$ cat src/rtl/prog_loader.sv
// prog_loader
//   Program-memory writer on the producer side of the instruction fetch path.
//   It accepts a framed byte stream: SYNC_BYTE, a 12-bit length (high nibble
//   byte, then low byte), the payload, and one checksum byte. Payload bytes
//   are written sequentially from address 0. The CPU stays held in reset
//   while loading and is released only after the checksum verifies.
//
// Ports
//   clk            system clock
//   arst_n         synchronous active-low reset (sampled on posedge clk)
//   start          single-cycle pulse; begins a load from IDLE/DONE/ERROR
//   in_valid       stream byte valid
//   in_data        stream byte
//   in_ready       loader accepts a byte this cycle
//   pm_we          program memory write enable (one cycle per payload byte)
//   pm_addr        program memory write address
//   pm_wdata       program memory write data
//   bootstrapping  high while a load is in progress
//   cpu_rst_n      active-low CPU hold; high only after a verified load
//   busy           high in any state other than IDLE, DONE or ERROR
//   done           sticky; load verified
//   error          sticky; load failed
//   err_code       01 length, 10 checksum, 11 timeout, 00 none

module prog_loader #(
  parameter int         ADDR_W    = 12,
  parameter int         MAX_LEN   = 4096,
  parameter logic [7:0] SYNC_BYTE = 8'hA5,
  parameter int         TIMEOUT   = 65535
) (
  input  logic              clk,
  input  logic              arst_n,
  input  logic              start,
  input  logic              in_valid,
  input  logic [7:0]        in_data,
  output logic              in_ready,
  output logic              pm_we,
  output logic [ADDR_W-1:0] pm_addr,
  output logic [7:0]        pm_wdata,
  output logic              bootstrapping,
  output logic              cpu_rst_n,
  output logic              busy,
  output logic              done,
  output logic              error,
  output logic [1:0]        err_code
);

  // The idle counter only needs to reach TIMEOUT-1; the cycle after that
  // is the one that trips the abort.
  localparam int                TMO_W     = (TIMEOUT < 2) ? 1 : $clog2(TIMEOUT);
  localparam logic [TMO_W-1:0]  TMO_LAST  = TMO_W'(TIMEOUT - 1);
  localparam logic [31:0]       MAX_LEN_U = MAX_LEN;

  localparam logic [1:0] ERR_LEN = 2'b01;
  localparam logic [1:0] ERR_SUM = 2'b10;
  localparam logic [1:0] ERR_TMO = 2'b11;

  typedef enum logic [2:0] {
    IDLE,
    SYNC,
    LEN_HI,
    LEN_LO,
    DATA,
    CHECK,
    DONE,
    ERROR
  } state_t;

  state_t           state;
  logic [11:0]      len;
  logic [11:0]      idx;
  logic [7:0]       checksum;
  logic [TMO_W-1:0] tmo_cnt;

  logic        accept;
  logic [11:0] len_next;
  logic [7:0]  final_sum;

  assign accept    = in_valid && in_ready;
  assign len_next  = {len[11:8], in_data};
  assign final_sum = checksum + in_data;

  // Single FSM register block. Every output is registered and updated on the
  // same edge as the state change, so in_ready/busy/bootstrapping always
  // match the state they decode. An accepted byte always beats the timeout.
  always_ff @(posedge clk) begin
    if (!arst_n) begin
      state         <= IDLE;
      in_ready      <= 1'b0;
      pm_we         <= 1'b0;
      pm_addr       <= '0;
      pm_wdata      <= '0;
      bootstrapping <= 1'b0;
      cpu_rst_n     <= 1'b0;
      busy          <= 1'b0;
      done          <= 1'b0;
      error         <= 1'b0;
      err_code      <= 2'b00;
      len           <= '0;
      idx           <= '0;
      checksum      <= '0;
      tmo_cnt       <= '0;
    end else begin
      pm_we <= 1'b0;
      case (state)
        IDLE, DONE, ERROR: begin
          if (start) begin
            state         <= SYNC;
            in_ready      <= 1'b1;
            busy          <= 1'b1;
            bootstrapping <= 1'b1;
            cpu_rst_n     <= 1'b0;
            done          <= 1'b0;
            error         <= 1'b0;
            err_code      <= 2'b00;
            idx           <= '0;
            checksum      <= '0;
            tmo_cnt       <= '0;
          end
        end
        default: begin
          if (accept) begin
            tmo_cnt <= '0;
            case (state)
              SYNC: begin
                if (in_data == SYNC_BYTE) begin
                  state <= LEN_HI;
                end
              end
              LEN_HI: begin
                len[11:8] <= in_data[3:0];
                state     <= LEN_LO;
              end
              LEN_LO: begin
                len[7:0] <= in_data;
                if ({20'd0, len_next} > MAX_LEN_U) begin
                  state         <= ERROR;
                  in_ready      <= 1'b0;
                  busy          <= 1'b0;
                  bootstrapping <= 1'b0;
                  error         <= 1'b1;
                  err_code      <= ERR_LEN;
                end else if (len_next == 12'd0) begin
                  state <= CHECK;
                end else begin
                  state <= DATA;
                end
              end
              DATA: begin
                pm_we    <= 1'b1;
                pm_addr  <= ADDR_W'(idx);
                pm_wdata <= in_data;
                checksum <= checksum + in_data;
                idx      <= idx + 12'd1;
                if (idx == len - 12'd1) begin
                  state <= CHECK;
                end
              end
              CHECK: begin
                in_ready      <= 1'b0;
                busy          <= 1'b0;
                bootstrapping <= 1'b0;
                if (final_sum == 8'h00) begin
                  state     <= DONE;
                  done      <= 1'b1;
                  cpu_rst_n <= 1'b1;
                end else begin
                  state    <= ERROR;
                  error    <= 1'b1;
                  err_code <= ERR_SUM;
                end
              end
              default: ;
            endcase
          end else if (tmo_cnt == TMO_LAST) begin
            state         <= ERROR;
            in_ready      <= 1'b0;
            busy          <= 1'b0;
            bootstrapping <= 1'b0;
            error         <= 1'b1;
            err_code      <= ERR_TMO;
          end else begin
            tmo_cnt <= tmo_cnt + 1'b1;
          end
        end
      endcase
    end
  end

endmodule

$ cat config.mk
export PLATFORM = asap7
export DESIGN_NAME = prog_loader
export DESIGN_NICKNAME = d
export VERILOG_FILES = /design/src/rtl/prog_loader.sv
export SDC_FILE = /design/constraint.sdc
export NUM_CORES = 1
export LEC_CHECK = 0
export ABC_AREA = 1
export BUFFER_PORTS_ARGS = -buffer_cell BUFx2_ASAP7_75t_R
export CAP_MARGIN = 20
export CELL_PAD_IN_SITES_DETAIL_PLACEMENT = 0
export CELL_PAD_IN_SITES_GLOBAL_PLACEMENT = 1
export CORE_ASPECT_RATIO = 2
export CORE_MARGIN = 1.5
export CORE_UTILIZATION = 43
export CORNER = TC
export CTS_CLUSTER_DIAMETER = 25
export DETAILED_ROUTE_END_ITERATION = 16
export PLACE_DENSITY = 0.85
export SLEW_MARGIN = 20
export SYNTH_ARGS = -nofsm -noshare
export SYNTH_HDL_FRONTEND = slang
export SYNTH_SLANG_ARGS = --single-unit
$ cat constraint.sdc
# times in ps, capacitances in fF
create_clock -name clk -period 335 [get_ports clk]
set_clock_uncertainty 15 [all_clocks]
set_input_delay 67 -clock clk [delete_from_list [all_inputs] [get_ports clk]]
set_output_delay 67 -clock clk [all_outputs]
set_load 5 [all_outputs]
**After elaboration in Yosys (flattened, before gate mapping)**

Cells that the tools add are included.

- Bits of input ports: 12
- RAM bits: 0
- Register bits after elaboration: 77
- Memories kept: 0
- Output and inout port bits: 29
- Memory bits (read-only): 0
- Bits in latches: 0

- Reductions and logical operators: 20
- Order comparisons: 0
- Bitwise operators: 3
- Multiplexer cells: 43
- Shift operators: 0
- Add/sub/neg operators: 4
- Equality and inequality tests: 17
- Div/mod/pow operators: 0
- Multiply operators: 0

Operators by type and width:

| kind | number |
|---|---|
| two-way mux 16 bit | 4 |
| two-way mux 12 bit | 4 |
| two-way mux 8 bit | 4 |
| two-way mux 1 bit | 18 |
| two-way mux 3 bit | 6 |
| adder 16 x 1 -> 16 bit (second input constant) | 1 |
| == test 16 bit (second input constant) | 1 |
| case mux 3 bit (5 select lines) | 1 |
| AND reduction 3 bit | 5 |
| adder 12 x 1 -> 12 bit (second input constant) | 1 |
| == test 12 bit | 1 |
| == test 3 bit (second input constant) | 4 |
| zero test 12 bit | 1 |
| two-way mux 2 bit | 6 |
| subtractor 12 x 1 -> 12 bit (second input constant) | 1 |
| adder 8 bit | 1 |
| == test 8 bit (second input constant) | 1 |
| zero test 8 bit | 1 |
| inequality test 4 bit (second input constant) | 2 |
| AND reduction 4 bit | 2 |
| nonzero test 2 bit | 4 |
| inequality test 7 x 1 -> 1 bit (second input constant) | 1 |
| == test 3 x 2 -> 1 bit (second input constant) | 2 |
| inequality test 3 x 2 -> 1 bit (second input constant) | 2 |
| other kinds (11) | 13 |

**Longest topological paths before layout**

Gate-level depths: netlist of the first run.

- Depth in word-level cells: 6
- Depth in mapped cells: 14

**Least setup slack after synthesis of the first run**

OpenSTA, ideal clock, no wires.

- Kind: register to register
- Start: register state[1]
- End: register idx[11]
- Setup slack: -26.0 ps
- Setup time: 20.1 ps
- Path buffers: 1
- Data arrival time: 325.9 ps
- Required time: 299.9 ps
- Cell stages (with the launch flop): 14
- Cell sequence: DFFHQNx1 -> INVx4 -> NOR2x2 -> AOI21x1 -> NAND2x1 -> INVx3 -> NOR2x2 -> NOR2x2 -> NAND2x1 -> BUFx6f -> OR3x2 -> INVx3 -> AO21x1 -> AND3x2

- Cells in the longest elaborated chain, start to end: 4
- Elaborated cells between the ends (all ways): 10
- Those cells by class: eq/ne: 4; mux: 1; reduce/logical: 5

RTL lines:

| element | RTL line | source |
|---|---|---|
| from (decl) | 69 | `state_t state;` |
| from (signal assigned) | 88 | `state <= IDLE;` |
| from (signal assigned) | 108 | `state <= SYNC;` |
| from (signal assigned) | 127 | `state <= LEN_HI;` |
| == test 3 bit / zero test 3 bit (equally long branches) | 105 | `case (state)` |
| OR reduction 3 bit | 105 |  |
| inequality test 2 bit (no source line) / nonzero test 2 bit (equally long branches) | -- |  |
| AND reduction 3 bit (no source line) | -- |  |
| to (signal assigned) | 154 | `idx <= idx + 12'd1;` |
| to (decl) | 71 | `logic [11:0] idx;` |

Parallel ways exist; a longest one is shown, timed or not.
A chain may end at the register's enable or synchronous reset.

**Worst setup path in the final report of the first run**

- Start: register checksum[0]
- End: register error

- Cells in the longest elaborated chain, start to end: 4

RTL lines:

| element | RTL line | source |
|---|---|---|
| from (decl) | 72 | `logic [7:0] checksum;` |
| from (signal assigned) | 153 | `checksum <= checksum + in_data;` |
| adder 8 bit | 81 | `assign final_sum = checksum + in_data;` |
| zero test 8 bit | 163 | `if (final_sum == 8'h00) begin` |
| inequality test 3 x 2 -> 1 bit (no source line) | -- |  |
| AND reduction 4 bit (no source line) | -- |  |
| to (signal assigned) | 97 | `error <= 1'b0;` |
| to (signal assigned) | 169 | `error <= 1'b1;` |
| to (signal assigned) | 180 | `error <= 1'b1;` |
| to (decl) | 44 | `output logic error,` |

No other way between the ends.

==> results of run 1 <==
-- layer usage --
layer | vias up | GRT usage, % | routed length, um | share of wire [%]
M7 | - | 0 | 0 | 0
M6 | 0 | 0 | 0 | 0
M5 | 0 | 2.345 | 49 | 3.4
M4 | 43 | 1.443 | 48 | 3.3
M3 | 152 | 19.21 | 919 | 64
M2 | 2688 | 11.29 | 416 | 29
M1 | 2080 | - | - | -
-- worst max-delay path by stage --
| stage | startpoint | endpoint |
|---|---|---|
| 2_1_floorplan | state[1] | idx[11] |
| 3_3_place_gp | in_data[0] | error |
| 3_5_place_dp | in_data[0] | error |
| 4_1_cts | checksum[0] | error |
| 5_1_grt | checksum[0] | error |
| 6_report | checksum[0] | error |
-- per-stage QoR --
stage | setup TNS [ps] | power (mW)
2_1_floorplan | -63.50 | 0.5817
5_1_grt | -58.97 | 0.9047
6_report | -3.245 | 0.8758
3_3_place_gp | -79.39 | 0.6878
3_5_place_dp | -86.82 | 0.6907
4_1_cts | -6.715 | 0.8632
-- sequential cells by signal, indices dropped and copies added (netlist names) --
| register | count |
|---|---|
| idx | 12 |
| tmo_cnt | 16 |
| err_code | 1 |
| busy | 1 |
| checksum | 8 |
| error | 1 |
| done | 1 |
| pm_addr | 12 |
| pm_wdata | 8 |
| pm_we | 1 |
| len | 12 |
| state | 3 |
-- logic make-up after synthesis --
family | Yosys count | share of synthesized area (%)
AND/OR/NAND/NOR | 214 | 29.31
AO/OA/AOI/OAI | 138 | 22.66
XOR/XNOR | 27 | 6.290
adder cells (fa/ha/maj) | 1 | 0.2965
buffers and inverters | 126 | 9.255
flip-flops | 76 | 32.19
-- worst max-delay path, cell delays in order, from the launching register on --
cell      delay (ps)
DFFHQNx1          58
INVx1             15
NAND2x1           16
FAx1              20
INVx1             22
OR2x2             26
AOI21x1           10
XOR2x2            36
NOR2x1            14
NAND2x1           18
NOR2x1            17
AND2x2            26
NOR2x1            10
OA21x2            22
-- final cells by class --
cell class | count | area [um2]
Clock inverter | 5 | 0.4082
Clock buffer | 11 | 1.239
Sequential cell | 76 | 22.16
Tap cell | 130 | 3.791
Multi-Input combinational cell | 380 | 40.87
Timing Repair Buffer | 114 | 9.623
Inverter | 104 | 4.724
Fill cell | 868 | 73.56
-- report_power, final --
| group | total (mW) | internal, mW | switching (mW) |
|---|---|---|---|
| clock | 0.173 | 0.0731 | 0.100 |
| combinational | 0.396 | 0.168 | 0.228 |
| sequential | 0.307 | 0.296 | 0.0106 |
| total | 0.876 | 0.537 | 0.339 |
-- repair_timing --
action | in CTS | in global routing
endpoints found under the setup margin | 7 | 31
resized for setup | 2 | 7
setup buffers | 1 | 6
pin swaps | 2 | 11
-- placed cells by master, fill, tap and decap left out, types with 2 or more instances in the layout --
cell,count
NAND3x1,6
INVx1,96
AOI21x1,33
OR4x1,2
AO21x1,14
XOR2x2,19
NAND2x2,5
AND3x1,33
BUFx3,70
AOI211x1,3
NAND3x2,2
AO32x1,7
BUFx6f,4
OR2x2,3
OR3x1,10
INVx3,6
AND5x1,3
NOR2x2,5
AOI221x1,3
NAND2x1,79
OAI21x1,19
BUFx4,9
INVx2,5
NOR2x1,38
DFFHQNx1,76
AND2x2,18
AND4x1,2
NOR3x1,4
OA211x2,14
OA21x2,42
XNOR2x2,8
BUFx2,40
==> run metrics, run 1 <==
vias in the first global route 5014; die height 20.89 um; Clock Latency Late Sink 65 ps; final worst slack -3.245 ps; GP Congestion 0.5457; Syn Inst Count 582; CTS clk-pin slew, worst paths 24 ps; reg2reg end error; top_reg_cell synth DFFHQNx1; drc violations 0; DRT Wirelength 1434 um; Tmin final 338.2 ps; leading post-synthesis cells by cell area DFFHQNx1 32%, NAND2x1 11%, INVx1 6.3%, OA21x2 6.2%, AOI21x1 5.6%; Worst Hold Class in -> reg; Starting Density 44.03%; final setup fails 1; DIE AREA 249.6 um2; vias after detailed routing 4963; Worst Path Max Fanout 3; Total Routing Usage GR 7.300%; clk root buf BUFx4; wire length per cell 1.749 um; Die X 11.95 um; Vias per Instance 6.052; share of cells above drive strength 1 37.39%; largest net degree at the start of global routing 34; ys async rst share 0%; Post-DRT Antenna Nets 0; Post-synth top cells 99 x INVx1, 83 x NAND2x1, 76 x DFFHQNx1; Final nets 698; I/O Buffers 40; total global routing overflow 0; Slew Limit Fails 0; io pins 41; TritonCTS Buffers 9; Post-Syn Nets 595; Post-DP HPWL 1172 um; # diodes 0; maxcap violations 0; Critical Path Source Type flip-flop; status complete, but fails checks; post-route cell area 82.81 um2; Yosys top cell area share 32.19%; Final Hold Violating Endpoints 0; hold_ws 12.60 ps; Slew @ Worst Pin 75.96 ps; drt first pass iters 4; VDD IR-drop max 3.399 mV; Placed Cells 797; post-layout util 52.96%; hold_sp in_data[1]; Seq/Total Area, Yosys 32.19%; hold path cells 2; unrepaired setup endpoints after global routing true; Setup CP Type reg -> reg; row count 65; f_max 2956 MHz; worst reg2reg path depth 13; Yosys top cell by area DFFHQNx1; Critical Path AT 376 ps; first-pass GRT wire length 2315 um; Post-DP Area 79.97 um2; clock sink count 76; reg2reg setup slack -3 ps; Hold Buf Count CTS 0; Starting DRT DRC Count 83; Post-Syn Area per Cell 0.1183 um2; Finished Layout Cells 820; dpl ws -29.43 ps; most common cell in the netlist INVx1; WHS Endpoint pm_wdata[1]; Yosys cell types 39; LEAKAGE 81.64 nW; power per cell area 10580 mW/mm2; H-tree Lvls 3; Post-Syn Area 68.85 um2; CTS max path bufs 2; period utilisation layout 101.0%; synth warn 1; synth-to-layout area growth 20.29%; failing checks setup timing; CTS tree done; Reg-to-Reg Start checksum[0]; Worst Path Required 372 ps; nature of the critical path endpoint flip-flop; Worst slew margin 76.26%; post-synthesis register bit count 76; core region area 156.4 um2
Note: power is estimated with default switching activity, not from simulation.
==> run 2, diff against run 1 <==
PLACE_DENSITY = default   (was 0.85)
PLACE_DENSITY_LB_ADDON = 0.1   (was default)
==> run 2 against run 1 <==
The flow still finishes with violations (setup timing). Power grew 8.8%. Clock power grew 31%. First-iteration DRC count down 45%. Worst setup slack better by 2.4 ps. Clock-buffer cell count up 3. Highest routed layer unchanged. Largest cell class unchanged. Global-route usage up 0.33 points. Largest power group unchanged. Via count up 0.89%. Sequential power barely moved. Combinational power is 6.1% higher. Non-clock buffer count up 14. Die area unchanged.
==> run metrics, run 2 (synthesis gave the netlist of run 1 again) <==
power per cell area 11280 mW/mm2 (was 10580 mW/mm2); maxcap violations 0 (unchanged); drt first pass iters 3 (was 4); CTS max path bufs 2 (unchanged); total global routing overflow 0 (unchanged); hold_sp in_data[2] (was in_data[1]); Post-DP Area 80.76 um2 (was 79.97 um2); Clock Latency Late Sink 66 ps (was 65 ps); Post-DRT Antenna Nets 0 (unchanged); VDD IR-drop max 4.051 mV (was 3.399 mV); Slew @ Worst Pin 84.03 ps (was 75.96 ps); CP top delay family simple AND/OR/NAND/NOR gates (unchanged); row count 65 (unchanged); reg2reg setup slack -0.8 ps (was -3 ps); vias after detailed routing 5007 (was 4963); Worst Path Max Fanout 3 (unchanged); Most Frequent Cell on Critical Path NAND2x1 (was NOR2x1); Setup CP Type reg -> reg (unchanged); Vias per Instance 6.011 (was 6.052); Final nets 712 (was 698); WP buf/inv 3 (was 2); I/O Buffers 40 (unchanged); core region area 156.4 um2 (unchanged); DIE AREA 249.6 um2 (unchanged); Worst slew margin 73.74% (was 76.26%); synth-to-layout area growth 22.68% (was 20.29%); CP Cell Sequence INVx1 > NAND2x1 > FAx1 > INVx1 > OR2x2 > AOI21x1 > XOR2x2 > NOR2x1 > NAND2x1 > BUFx3 > OAI21x1 > NAND3x1 > NAND2x1 > AOI21x1 (was INVx1 > NAND2x1 > FAx1 > INVx1 > OR2x2 > AOI21x1 > XOR2x2 > NOR2x1 > NAND2x1 > NOR2x1 > AND2x2 > NOR2x1 > OA21x2); slowest stage delay, CP 57 ps (was 58 ps); failing checks setup timing (unchanged); Die X 11.95 um (unchanged); status complete, but fails checks (unchanged); DRT Wirelength 1507 um (was 1434 um); clk root buf BUFx4 (unchanged); max FFs per register 16 (unchanged); LEAKAGE 84.41 nW (was 81.64 nW); CTS tree done (unchanged); WHS Endpoint pm_wdata[2] (was pm_wdata[1]); Tmin final 335.8 ps (was 338.2 ps); vias in the first global route 5007 (was 5014); Total Routing Usage GR 7.630% (was 7.300%); io pins 41 (unchanged); # diodes 0 (unchanged); TritonCTS Buffers 9 (unchanged); commonest non-fill, non-tap cell in the layout INVx1 (unchanged); largest net degree at the start of global routing 31 (was 34); Critical Path Source Type flip-flop (unchanged); nature of the critical path endpoint flip-flop (unchanged); dpl ws -28.75 ps (was -29.43 ps); Reg-to-Reg Start checksum[0] (unchanged); # fillers 893 (was 868); slowest stage cell on the critical path DFFHQNx1 (unchanged); Hold Buf Count CTS 0 (unchanged); final worst slack -0.8163 ps (was -3.245 ps); post-route cell area 84.46 um2 (was 82.81 um2); reg2reg end state[0] (was error); wire length per cell 1.809 um (was 1.749 um); period utilisation layout 100.2% (was 101.0%); Worst Path Required 370 ps (was 372 ps); f_max 2978 MHz (was 2956 MHz); Starting Density 44.03% (unchanged); drc violations 0 (unchanged); hold path cells 2 (unchanged); GP Congestion 0.5393 (was 0.5457); commonest cells after routing, fill and taps aside 97 x INVx1, 85 x BUFx3, 79 x NAND2x1, 76 x DFFHQNx1, 42 x OA21x2 (was 96 x INVx1, 79 x NAND2x1, 76 x DFFHQNx1, 70 x BUFx3, 42 x OA21x2); H-tree Lvls 3 (unchanged); unrepaired setup endpoints after global routing true (unchanged); worst reg2reg path depth 14 (was 13); die height 20.89 um (unchanged); first-pass GRT wire length 2356 um (was 2315 um); Starting DRT DRC Count 46 (was 83); post-layout util 54.01% (was 52.96%); largest reg by FF count tmo_cnt (unchanged); CTS clk-pin slew, worst paths 23 ps (was 24 ps); final setup fails 2 (was 1); Critical Path AT 371 ps (was 376 ps); Final Hold Violating Endpoints 0 (unchanged); Slew Limit Fails 0 (unchanged); clock sink count 76 (unchanged); Post-DP HPWL 1245 um (was 1172 um); Worst Hold Class in -> reg (unchanged); share of cells above drive strength 1 38.26% (was 37.39%)
-- run 2: worst max-delay path by stage --
stage,startpoint,end,slack [ps],cells after the start
after floorplan,state[1],idx[11],-26,13
after global placement,in_data[0],error,-26,13
after detailed placement,in_data[0],error,-29,13
after CTS,tmo_cnt[7],tmo_cnt[14],-5,9
after global routing,checksum[0],error,-18,13
final,checksum[0],state[0],-0.8,14
-- run 2: cell type report --
cell class                 instances  area, um2  area share [%]
timing repair buffer             128      10.79           12.77
clock buffer                      14      2.187           2.589
multi-input combinational        380      40.74           48.23
sequential                        76      22.16           26.24
clock inverter                     1    0.07290         0.08631
tap                              130      3.791           4.488
inverter                         104      4.724           5.593
-- run 2: stage by stage --
| step | power, mW | std cells | setup TNS, ps | hold WS (ps) |
|---|---|---|---|---|
| 2_1_floorplan | 0.5817 | 582 | -63.50 | 36.38 |
| 3_3_place_gp | 0.6967 | 808 | -64.67 | 37.70 |
| 3_5_place_dp | 0.6988 | 808 | -95.15 | 38.20 |
| 6_report | 0.9531 | 833 | -1.242 | 13.42 |
| 5_1_grt | 0.9831 | 833 | -80.91 | 7.538 |
| 4_1_cts | 0.9292 | 826 | -28.25 | 11.16 |
-- run 2: what timing repair did --
| action | CTS | global route |
|---|---|---|
| setup endpoints to repair | 15 | 27 |
| gates resized for setup | 2 | 9 |
| pin swaps | 4 | 11 |
| gates cloned | 0 | 0 |
| setup buffers | 3 | 7 |
-- run 2: where the power goes --
| part | internal, mW | switching [mW] | leakage, nW |
|---|---|---|---|
| Sequential | 0.296 | 0.0109 | 16.7 |
| Combinational | 0.185 | 0.234 | 64.6 |
| Clock | 0.129 | 0.0970 | 3.10 |
| Total | 0.611 | 0.342 | 84.4 |
-- run 2: worst reg2reg max path: stages, from the launching register on --
cell	delay [ps]
DFFHQNx1	57
INVx1	15
NAND2x1	16
FAx1	19
INVx1	21
OR2x2	26
AOI21x1	10
XOR2x2	36
NOR2x1	15
NAND2x1	18
BUFx3	21
OAI21x1	11
NAND3x1	16
NAND2x1	12
AOI21x1	13
-- run 2: per-layer routing --
metal	GRT usage, %	wire [um]	vias to the layer above
M1	-	-	2108
M2	11.19	442	2740
M3	20.66	972	114
M4	1.377	40	45
M5	2.474	52	0
M6	0	0	0
M7	0	0	-
==> run 3, diff against run 2 <==
PLACE_DENSITY = 0.83   (was default)
PLACE_DENSITY_LB_ADDON = default   (was 0.1)
==> run 3 against run 2 <==
The run still ends with setup timing unresolved. Global-route usage shrank 0.28 points. Critical path depth down 1. Critical path type unchanged. Clock power is 19% lower. Flip-flop and latch count unchanged. Die area unchanged. Via count fell by 0.64%. Sequential power is essentially flat. Sequential share of layout area up 0.57 points. Power shrank 7.4%. Final area shrank 2.1%. Routed wire length shrank 3.8%. Combinational power decreased by 6.2%.
==> run metrics, run 3 (synthesis gave the netlist of run 1 again) <==
vias in the first global route 5047 (was 5007); power per cell area 10680 mW/mm2 (was 11280 mW/mm2); Vias per Instance 6.074 (was 6.011); maxcap violations 0 (unchanged); Critical Path Source Type flip-flop (unchanged); DIE AREA 249.6 um2 (unchanged); Setup CP Type reg -> reg (unchanged); Placed Cells 797 (was 808); Worst Path Required 372 ps (was 370 ps); TritonCTS Buffers 9 (unchanged); status complete, but fails checks (unchanged); max FFs per register 16 (unchanged); # diodes 0 (unchanged); Final Hold Violating Endpoints 0 (unchanged); Slew @ Worst Pin 74.13 ps (was 84.03 ps); period utilisation layout 101.3% (was 100.2%); drt first pass iters 3 (unchanged); CTS tree done (unchanged); clock sink count 76 (unchanged); vias after detailed routing 4975 (was 5007); GP Congestion 0.5367 (was 0.5393); Worst Hold Class in -> reg (unchanged); synth-to-layout area growth 20.05% (was 22.68%); post-layout util 52.86% (was 54.01%); share of cells above drive strength 1 36.87% (was 38.26%); Tmin final 339.4 ps (was 335.8 ps); io pins 41 (unchanged); Hold Buf Count CTS 0 (unchanged); DRT Wirelength 1449 um (was 1507 um); largest net degree at the start of global routing 34 (was 31); post-route cell area 82.65 um2 (was 84.46 um2); failing checks setup timing (unchanged); Final nets 698 (was 712); f_max 2946 MHz (was 2978 MHz); final worst slack -4.424 ps (was -0.8163 ps); largest reg by FF count tmo_cnt (unchanged); Post-DP Area 79.85 um2 (was 80.76 um2); row count 65 (unchanged); Clock Latency Late Sink 65 ps (was 66 ps); H-tree Lvls 3 (unchanged); nature of the critical path endpoint flip-flop (unchanged); VDD IR-drop max 3.573 mV (was 4.051 mV); LEAKAGE 81.56 nW (was 84.41 nW); first-pass GRT wire length 2334 um (was 2356 um); final setup fails 2 (unchanged); Post-DRT Antenna Nets 0 (unchanged); clk root buf BUFx4 (unchanged); Worst slew margin 76.83% (was 73.74%); total global routing overflow 0 (unchanged); Die X 11.95 um (unchanged); Finished Layout Cells 819 (was 833); unrepaired setup endpoints after global routing true (unchanged); core region area 156.4 um2 (unchanged); wire length per cell 1.769 um (was 1.809 um); CTS max path bufs 2 (unchanged); Post-DP HPWL 1190 um (was 1245 um); drc violations 0 (unchanged); commonest non-fill, non-tap cell in the layout INVx1 (unchanged); Slew Limit Fails 0 (unchanged); Worst Path Max Fanout 3 (unchanged); CTS clk-pin slew, worst paths 24 ps (was 23 ps); power consumption 882.4 uW (was 953.1 uW); commonest cells after routing, fill and taps aside 97 x INVx1, 79 x NAND2x1, 76 x DFFHQNx1, 70 x BUFx3, 43 x OA21x2 (was 97 x INVx1, 85 x BUFx3, 79 x NAND2x1, 76 x DFFHQNx1, 42 x OA21x2); hold_ws 12.65 ps (was 13.42 ps); I/O Buffers 40 (unchanged); die height 20.89 um (unchanged); Total Routing Usage GR 7.348% (was 7.630%); Starting DRT DRC Count 87 (was 46); Starting Density 44.03% (unchanged); Critical Path AT 376 ps (was 371 ps)
[run 3: cell types whose count changed in the layout (fill, tap and decap cells not counted), sizes merged]
cell and delta:
BUF -16, OA21 +1, INV +1
[run 3: layout make-up]
cell class / instances / area (um2)
Fill cell: 844 / 73.72
Multi-Input combinational cell: 381 / 40.78
Sequential cell: 76 / 22.16
Timing Repair Buffer: 113 / 9.477
Inverter: 104 / 4.709
Tap cell: 130 / 3.791
Clock buffer: 13 / 1.560
Clock inverter: 2 / 0.1750
[run 3: where the power goes]
group	internal, mW	switching (mW)	leakage (nW)
Clock	0.0871	0.0950	2.17
Combinational	0.166	0.228	62.7
Sequential	0.296	0.0107	16.7
[run 3: worst paths after layout]
check	end	start	depth (start not counted)	slack (ps)
worst min register to register	pm_addr[1]	pm_addr[1]	1	38
worst max register to register	error	checksum[0]	13	-4
worst min-delay path	pm_wdata[1]	in_data[1]	2	13
worst max-delay path	error	checksum[0]	13	-4
[run 3: what timing repair did]
| action | 4_1_cts | 5_1_grt |
|---|---|---|
| setup endpoints to repair | 7 | 27 |
| pin swaps | 3 | 9 |
| gates cloned | 0 | 1 |
| gates resized for setup | 0 | 6 |
| setup buffers | 1 | 5 |
[run 3: worst max-delay path: stages (launching register included)]
cell	delay, ps
DFFHQNx1	57
INVx1	15
NAND2x1	16
FAx1	19
INVx1	23
OR2x2	26
AOI21x1	11
XOR2x2	36
NOR2x1	14
NAND2x1	17
NOR2x1	19
AND2x2	26
NOR2x1	10
OA21x2	22
[run 3: through the flow]
step	setup slack [ps]	TNS (ps)
6_report	-4.424	-4.955
3_3_place_gp	-24.83	-80.58
3_5_place_dp	-28.00	-91.00
2_1_floorplan	-25.99	-63.50
5_1_grt	-15.74	-42.94
4_1_cts	-4.862	-8.529
[run 3: layer usage]
| layer | GRT usage, % | vias up | wire [um] |
|---|---|---|---|
| M3 | 19.20 | 151 | 914 |
| M6 | 0 | 0 | 0 |
| M1 | - | 2082 | - |
| M5 | 2.763 | 0 | 63 |
| M7 | 0 | - | 0 |
| M2 | 11.36 | 2688 | 417 |
| M4 | 1.230 | 54 | 54 |
